### src/rtl/mux8x1_pkg.sv
`default_nettype none
// ============================================================================
// Module   : mux8x1_pkg
// Brief    : Shared constants, state encoding and helpers for the 8-to-1
//            mux scan controller.
// Revision : 1.0 - initial release
// ============================================================================
package mux8x1_pkg;

    localparam int N      = 8;
    localparam int SEL_W  = 3;
    localparam int DATA_W = 4;

    // Code 2'b11 is unused; the controller steers it back to IDLE.
    typedef enum logic [1:0] {
        IDLE   = 2'b00,
        SAMPLE = 2'b01,
        HOLD   = 2'b10
    } state_t;

    // One-hot decode of a channel index.
    function automatic logic [N-1:0] sel_onehot(input logic [SEL_W-1:0] sel);
        logic [N-1:0] v;
        v      = '0;
        v[sel] = 1'b1;
        return v;
    endfunction

endpackage
`default_nettype wire

### src/rtl/rr_pick8.sv
`default_nettype none
// ============================================================================
// Module   : rr_pick8
// Brief    : Combinational round-robin picker. The search starts one past the
//            last-granted channel and wraps 7 -> 0.
// Revision : 1.0 - initial release
// ============================================================================
module rr_pick8
    import mux8x1_pkg::*;
(
    input  logic [N-1:0]     req,
    input  logic [SEL_W-1:0] lg,
    output logic [SEL_W-1:0] pick,
    output logic             any
);

    logic [SEL_W-1:0] w_offset;
    logic [2*N-1:0]   w_dbl;
    logic [N-1:0]     w_rot;
    logic [SEL_W-1:0] w_idx;

    // Offset wraps naturally in SEL_W bits, giving (lg+1) mod N.
    assign w_offset = lg + SEL_W'(1);
    assign w_dbl    = {req, req};
    // Rotating right by the offset puts the highest-priority channel at bit 0.
    assign w_rot    = w_dbl[w_offset +: N];

    // Fixed-priority encode: lowest set bit of the rotated vector wins.
    always_comb begin
        w_idx = '0;
        for (int i = N - 1; i >= 0; i--) begin
            if (w_rot[i]) begin
                w_idx = SEL_W'(i);
            end
        end
    end

    // Undo the rotation; the sum wraps mod N in SEL_W bits.
    assign pick = w_idx + w_offset;
    assign any  = |req;

endmodule
`default_nettype wire

### src/rtl/mux8x1_scan_ctrl.sv
`default_nettype none
// ============================================================================
// Module   : mux8x1_scan_ctrl
// Brief    : Round-robin sequencer for an 8-to-1 mux. Drives the select,
//            samples the mux output one cycle later and offers it downstream
//            on a valid/ready handshake, tagged with its channel number.
// Revision : 1.0 - initial release
// ============================================================================
module mux8x1_scan_ctrl
    import mux8x1_pkg::*;
(
    input  logic              clk,
    input  logic              reset_L,
    input  logic [N-1:0]      req,
    input  logic [DATA_W-1:0] Q,
    output logic [SEL_W-1:0]  S,
    output logic [N-1:0]      gnt,
    output logic [DATA_W-1:0] out_data,
    output logic [SEL_W-1:0]  out_ch,
    output logic              out_valid,
    input  logic              out_ready,
    output logic              busy
);

    state_t            r_state;
    logic [SEL_W-1:0]  r_lg;
    logic [SEL_W-1:0]  r_sel;
    logic [N-1:0]      r_gnt;
    logic [DATA_W-1:0] r_data;
    logic [SEL_W-1:0]  r_ch;
    logic              r_valid;

    logic [SEL_W-1:0]  w_pick;
    logic              w_any;

    rr_pick8 u_pick (
        .req  (req),
        .lg   (r_lg),
        .pick (w_pick),
        .any  (w_any)
    );

    // Sequencer: IDLE picks a channel, SAMPLE captures Q, HOLD waits for ready.
    // The grant is registered so it is high exactly during the SAMPLE cycle.
    always_ff @(posedge clk or negedge reset_L) begin
        if (!reset_L) begin
            r_state <= IDLE;
            r_lg    <= SEL_W'(N - 1);
            r_sel   <= '0;
            r_gnt   <= '0;
            r_data  <= '0;
            r_ch    <= '0;
            r_valid <= 1'b0;
        end else begin
            case (r_state)
                IDLE: begin
                    if (w_any) begin
                        r_sel   <= w_pick;
                        r_lg    <= w_pick;
                        r_gnt   <= sel_onehot(w_pick);
                        r_state <= SAMPLE;
                    end
                end
                SAMPLE: begin
                    // Decision is final: capture even if the request dropped.
                    r_data  <= Q;
                    r_ch    <= r_sel;
                    r_valid <= 1'b1;
                    r_gnt   <= '0;
                    r_state <= HOLD;
                end
                HOLD: begin
                    if (out_ready) begin
                        r_valid <= 1'b0;
                        if (w_any) begin
                            r_sel   <= w_pick;
                            r_lg    <= w_pick;
                            r_gnt   <= sel_onehot(w_pick);
                            r_state <= SAMPLE;
                        end else begin
                            r_state <= IDLE;
                        end
                    end
                end
                default: begin
                    r_gnt   <= '0;
                    r_valid <= 1'b0;
                    r_state <= IDLE;
                end
            endcase
        end
    end

    assign S         = r_sel;
    assign gnt       = r_gnt;
    assign out_data  = r_data;
    assign out_ch    = r_ch;
    assign out_valid = r_valid;
    assign busy      = (r_state != IDLE);

endmodule
`default_nettype wire

### config.mk
export PLATFORM = ihp-sg13g2
export DESIGN_NAME = mux8x1_scan_ctrl
export DESIGN_NICKNAME = d
export VERILOG_FILES = /design/src/rtl/mux8x1_pkg.sv /design/src/rtl/rr_pick8.sv /design/src/rtl/mux8x1_scan_ctrl.sv
export SDC_FILE = /design/constraint.sdc
export NUM_CORES = 1
export LEC_CHECK = 0
export ABC_CLOCK_PERIOD_IN_PS = 3000
export CAP_MARGIN = 20
export CORE_MARGIN = 20
export CORE_UTILIZATION = 45
export DETAILED_ROUTE_END_ITERATION = 8
export DONT_BUFFER_PORTS = 1
export GPL_TIMING_DRIVEN = 0
export PLACE_DENSITY = 0.58
export SLEW_MARGIN = 20
export SYNTH_ARGS = -nofsm -noshare
export SYNTH_HDL_FRONTEND = slang
export SYNTH_SLANG_ARGS = --single-unit
### constraint.sdc
create_clock -name clk -period 3 [get_ports clk]
set_input_delay 0.15 -clock clk [delete_from_list [all_inputs] [get_ports clk]]
set_output_delay 0.15 -clock clk [all_outputs]
set_load 0.005 [all_outputs]
==> flow_summary.ini, run 1 <==
[yosys]
synth_fp_nets = 146
netlist_area_um2 = 2550
yosysWarnings = 1
ys_seq_area_share_pct = 46.0
ys_seq_elements = 24
yosys-top-cells-area = dfrbpq_1 46%, mux4_1 12%, mux2_1 6.4%
synth_top_area_cell = dfrbpq_1
synth_top_area_share_pct = 46.0
syn_avg_cell_area_um2 = 19.5
yosysUniqueCellTypes = 26
postSynthCellCount = 131

[die]
pin_count = 35
num_tap_cells = 0
fp-row-count = 19
die_w_um = 115
dieHeight_um = 115
dieArea_um2 = 13300
start_util_pct = 47.5
core_um2 = 5380

[setup_path]
rr_worst_depth = 11
crit_arrival_ns = 2.09
crit_required_ns = 3.06
reg2reg_to = gnt[5]$_DFFE_PN0P_
r2r-start = r_lg[0]$_DFFE_PN1P_
critPathMaxFanout = 8
start_kind = flip-flop
reg2reg_setup_slack_ns = 0.97
worstSetupEndpointType = flip-flop
crit_type = reg2reg

[placement]
dp_cells = 134
io_buffer_count = 0
place_congestion = 0.506
preCtsSetupSlack_ns = 0.929
placed_cell_area_um2 = 2580
hpwl_mm = 3.51

[timing]
skew_ns = 0.00153
finalCritPeriodShare_pct = 67.5
max-slew-margin-rel_pct = 86.1
grt_setup_unrepaired = no
slew_violations = 0
layout_setup_ws_ns = 0.974
setup_viol = 0
min_period_ns = 2.03
drv_fanout = 0
tns_ns = 0
hold_viol_final = 0
fmax_ghz = 0.494
tightestPinTransition_ns = 0.349

[cells_and_area]
final_layout_size_suffix_gt1_share_pct = 10.1
final_common_cell = dfrbpq_1
num_antenna_cells = 0
regArea_um2 = 1180
final_cell_area_um2 = 2650
multi_input_area_um2 = 1210
fillers = 315
synthToLayoutAreaGrowth_pct = 3.69
final_cell_mix = 24 x dfrbpq_1, 14 x o21ai_1, 14 x nand2_1, 9 x mux2_1
nets = 156
fin_cells = 139

[global_routing]
grt_use_metal2_pct = 12.0
overflow = 0
grt_pass1_wl_mm = 6.97
busiest_layer = Metal2
antenna_found_initial = 0
grt_max_degree = 25
use_metal3_pct = 7.38
grt_pass1_vias = 1025
track_usage_pct = 4.69
grtUsagemetal4_pct = 0

[clocking]
cts_made_buffers = 5
cts_tree = done
cts.sinks = 24
cts_setup_buffers = 0
clock_path_buffers = 2
path_clk_slew_ns = 0.04
cts_resized = 0
worstSkewPairLatency_ns = 0.19
h-tree-depth = 2
cts_hold_buf = 0
clockRootBuffer = buf_4

[worst_hold_path]
hp-class = in2async

[drt]
wl_metal2_mm = 2.35
drcViolationCount = 0
wl_per_cell_um = 31.2
antenna_left = 0
vias_per_cell = 7.04
wl_metal3_mm = 1.91
drt_wl_total_mm = 4.34
drt-initial-drc-count = 50
routed-wl-metal4_um = 87
dr.pass1.iters = 4
vias = 979

[status]
status = finished, final reports clean

[job]
cap_violations = 0
## sequential cells by signal (all words and copies together) (netlist names)
name and count:
gnt 8, out_data 4, S 3, out_ch 3, r_lg 3, r_state 2
out_valid 1
## final cells by class
| cell class | instances | share of cell area, % |
|---|---|---|
| multi-input combinational | 94 | 45.5 |
| sequential | 24 | 44.4 |
| buffer | 5 | 4.86 |
| clock buffer | 5 | 2.74 |
| inverter | 8 | 1.64 |
| timing repair buffer | 3 | 0.822 |
## synth_stat cells, drive strengths merged
master	count
a21oi	6
nor2b	5
dfrbpq	24
nand2b	5
mux2	9
xnor2	5
nor3	1
xor2	2
nor2	9
mux4	8
and2	2
a221oi	1
or2	4
nor4	2
buf	5
o21ai	14
inv	8
a21o	2
nand2	16
a22oi	3
## logic make-up after synthesis
| kind of cell | synth area share, % |
|---|---|
| simple gates | 15.0 |
| mux | 18.3 |
| flops | 46.0 |
| buf+inv | 6.75 |
| xor+xnor | 3.98 |
| compound gates | 9.94 |
## stage by stage
stage | utilization [%] | hold WS, ns
floorplan | - | 0.247
global placement | 47.5 | 0.258
detailed placement | 47.9 | 0.262
CTS | 49.3 | 0.0644
global route | 49.3 | 0.0463
finish | 49.3 | 0.0600
## how the worst max path moves through the flow
stage,from,to,slack (ns),depth (start not counted)
after floorplan,r_lg[0]$_DFFE_PN1P_,S[2]$_DFFE_PN0P_,1.49,10
after global placement,r_lg[0]$_DFFE_PN1P_,gnt[5]$_DFFE_PN0P_,1.23,10
after detailed placement,r_lg[0]$_DFFE_PN1P_,gnt[7]$_DFFE_PN0P_,0.93,11
after CTS,r_lg[0]$_DFFE_PN1P_,gnt[6]$_DFFE_PN0P_,0.92,11
after global routing,r_lg[0]$_DFFE_PN1P_,gnt[0]$_DFFE_PN0P_,0.78,11
final,r_lg[0]$_DFFE_PN1P_,gnt[5]$_DFFE_PN0P_,0.97,11
## critical path, cell delays in order (launching register included)
cell	delay, ns
dfrbpq_1	0.22
buf_16	0.10
buf_16	0.07
buf_1	0.19
mux4_1	0.32
nand2b_2	0.04
a221oi_1	0.08
o21ai_1	0.25
nand2_1	0.11
a22oi_1	0.14
xor2_1	0.28
o21ai_1	0.11
## metal layers
metal | up-vias | part of all wire [%]
Metal5 | - | 0
Metal3 | 24 | 44
Metal2 | 452 | 54
Metal1 | 503 | -
Metal4 | 0 | 2.0
Power of run 1 is left out: the tool's default activity adds up to more than one toggle a clock period on the data nets, which glitch-free logic cannot reach.
==> inputs of run 2 (changes only) <==
Settings changed: ABC_AREA from default to 1, ABC_CLOCK_PERIOD_IN_PS 3000 to 2000.
Clock period 3 ns to 2 ns, I/O delays scaled along.
==> run 2 against run 1 <==
- global-route usage is 0.75 points higher
- wire length is 25% higher
- final cell count is 64% higher
- via count is 37% higher
- critical path depth is 5 higher
- first-iteration DRC count is 14% higher
- non-clock buffer count is 15 higher
- sequential share of layout area is 7.2 points lower
- register-to-register slack worse by 0.82 ns
- clock-buffer cell count stayed put
- synthesized area is 7.6% higher
- flip-flop and latch count stayed put
==> flow_summary.ini, run 2 <==
[setup_path]
crit_type = reg2reg
crit_arrival_ns = 1.92
crit_chain = buf_16 -> xor2_1 -> buf_2 -> buf_8 -> o21ai_1 -> buf_1 -> o21ai_1 -> inv_1 -> nor2b_2 -> nand3_1 -> xnor2_1 -> inv_2 -> nand3_1 -> nand2_2 -> nand3_1 -> nand2_1
start_kind = flip-flop
cpPeakStageDelay_ns = 0.22
critPathMaxFanout = 8
crit_required_ns = 2.07
cpMostUsedCell = nand3_1
critPathSlowestCell = dfrbpq_2
worstSetupEndpointType = flip-flop

[yosys]
synth_top_area_cell = dfrbpq_1
ys_seq_elements = 24
synth_fp_nets = 220
yosysUniqueCellTypes = 26
yosysWarnings = 1
synth_top_area_share_pct = 42.8
netlist_area_um2 = 2750
yosys-top-cells-area = dfrbpq_1 43%, nand2_1 18%, nand3_1 6.9%
postSynthCellCount = 205
ys_seq_area_share_pct = 42.8
yosysMostFrequentCell = nand2_1
synthFlopType = dfrbpq_1
yosys-top-cells-count = 70 x nand2_1, 24 x dfrbpq_1, 22 x inv_1
syn_avg_cell_area_um2 = 13.4

[global_routing]
grt_pass1_wl_mm = 8.65
grt_max_degree = 25
antenna_found_initial = 0
grt_pass1_vias = 1389
overflow = 0
track_usage_pct = 5.44

[worst_hold_path]
hp-class = in2async

[timing]
drv_fanout = 0
max-slew-margin-rel_pct = 89.8
grt_setup_unrepaired = no
finalCritPeriodShare_pct = 92.4
hold_viol_final = 0
slew_violations = 0
setup_viol = 0
whs_ns = 0.00915
tightestPinTransition_ns = 0.255
skew_ns = 0.00198
fmax_ghz = 0.541
layout_setup_ws_ns = 0.152
min_period_ns = 1.85

[drt]
antenna_left = 0
wl_per_cell_um = 23.7
vias = 1342
dr.pass1.iters = 4
drcViolationCount = 0
drt-initial-drc-count = 57
drt_wl_total_mm = 5.41
vias_per_cell = 5.89

[die]
dieArea_um2 = 14000
die_w_um = 118
core_um2 = 5580
num_tap_cells = 0
pin_count = 35
start_util_pct = 49.2
fp-row-count = 19
dieHeight_um = 118

[clocking]
cts_made_buffers = 5
clock_path_buffers = 2
worstSkewPairLatency_ns = 0.19
cts.sinks = 24
path_clk_slew_ns = 0.04
h-tree-depth = 2
cts_tree = done
clockRootBuffer = buf_4

[cells_and_area]
largest_register_ffs = 8
num_antenna_cells = 0
final_common_cell = nand2_1
final_layout_size_suffix_gt1_share_pct = 22.4
nets = 245
final_cell_area_um2 = 3170
synthToLayoutAreaGrowth_pct = 15.2
fin_cells = 228
final_cell_mix = 53 x nand2_1, 24 x nand2_2, 23 x dfrbpq_1, 21 x nand3_1, 20 x inv_1

[placement]
place_congestion = 0.504
dp_cells = 210
placed_cell_area_um2 = 2790
preCtsSetupSlack_ns = -0.175
io_buffer_count = 0
hpwl_mm = 4.15

[job]
cap_violations = 0

[status]
status = finished, final reports clean
-- run 2: cell type report --
type                    instances  area [um2]
fillers                       316        2420
multi-input cells             153        1450
flip-flops and latches         24        1180
repair buffers                 19         285
inverters                      23         131
clock buffers                   5        72.6
plain buffers                   4        54.4
-- run 2: cells by family (layout without fill, tap and decap cells) --
logic type	after synthesis	in the layout	share of synthesized area [%]
xor gates and xnor gates	5	5	2.64
DFF	24	24	42.8
AOI/OAI and AO/OA	19	19	6.67
buffers and inverters	28	51	7.13
and+or+nand+nor	123	123	36.8
muxes	6	6	3.96
-- run 2: repair_timing --
item                       4_1_cts  5_1_grt
hold buffers                     0        3
hold endpoints to repair         0        3
resized for setup                3       33
setup buffers                    2        9
pin swaps                        1       15
setup endpoints to repair       12       14
-- run 2: routing by layer --
metal   GRT usage (%)  vias up  routed length (um)
Metal4              0        0                  76
Metal1              -      713                   -
Metal3           8.70       25                2470
Metal2           13.7      604                2870
Metal5              0        -                   0
-- run 2: worst paths after layout --
kind	startpoint	to	slack, ns	depth (start not counted)
worst max-delay path	r_lg[0]$_DFFE_PN1P_	gnt[0]$_DFFE_PN0P_	0.15	16
worst min-delay path	reset_L	gnt[0]$_DFFE_PN0P_	0.009	0
worst max register to register	r_lg[0]$_DFFE_PN1P_	gnt[0]$_DFFE_PN0P_	0.15	16
worst min register to register	r_state[1]$_DFFE_PN0P_	out_valid$_DFFE_PN0P_	0.30	1
max in group asynchronous	reset_L	gnt[6]$_DFFE_PN0P_	1.55	1
min in group clk	Q[3]	out_data[3]$_DFFE_PN0P_	0.04	1
-- run 2: worst max-delay path, delay by kind of cell, from the launching register on --
family	cells	cell delay, ns
buf+inv	6	0.51
xor+xnor	2	0.28
simple gates	6	0.53
flops	1	0.22
compound gates	2	0.18
-- run 2: metrics by stage --
stage               setup TNS [ns]  util [%]
floorplan                        0         -
global placement                 0      49.2
CTS                              0      51.7
finish                           0      56.7
detailed placement           -1.85      49.9
global route                     0      56.7
Power of run 2 is left out for the same reason.
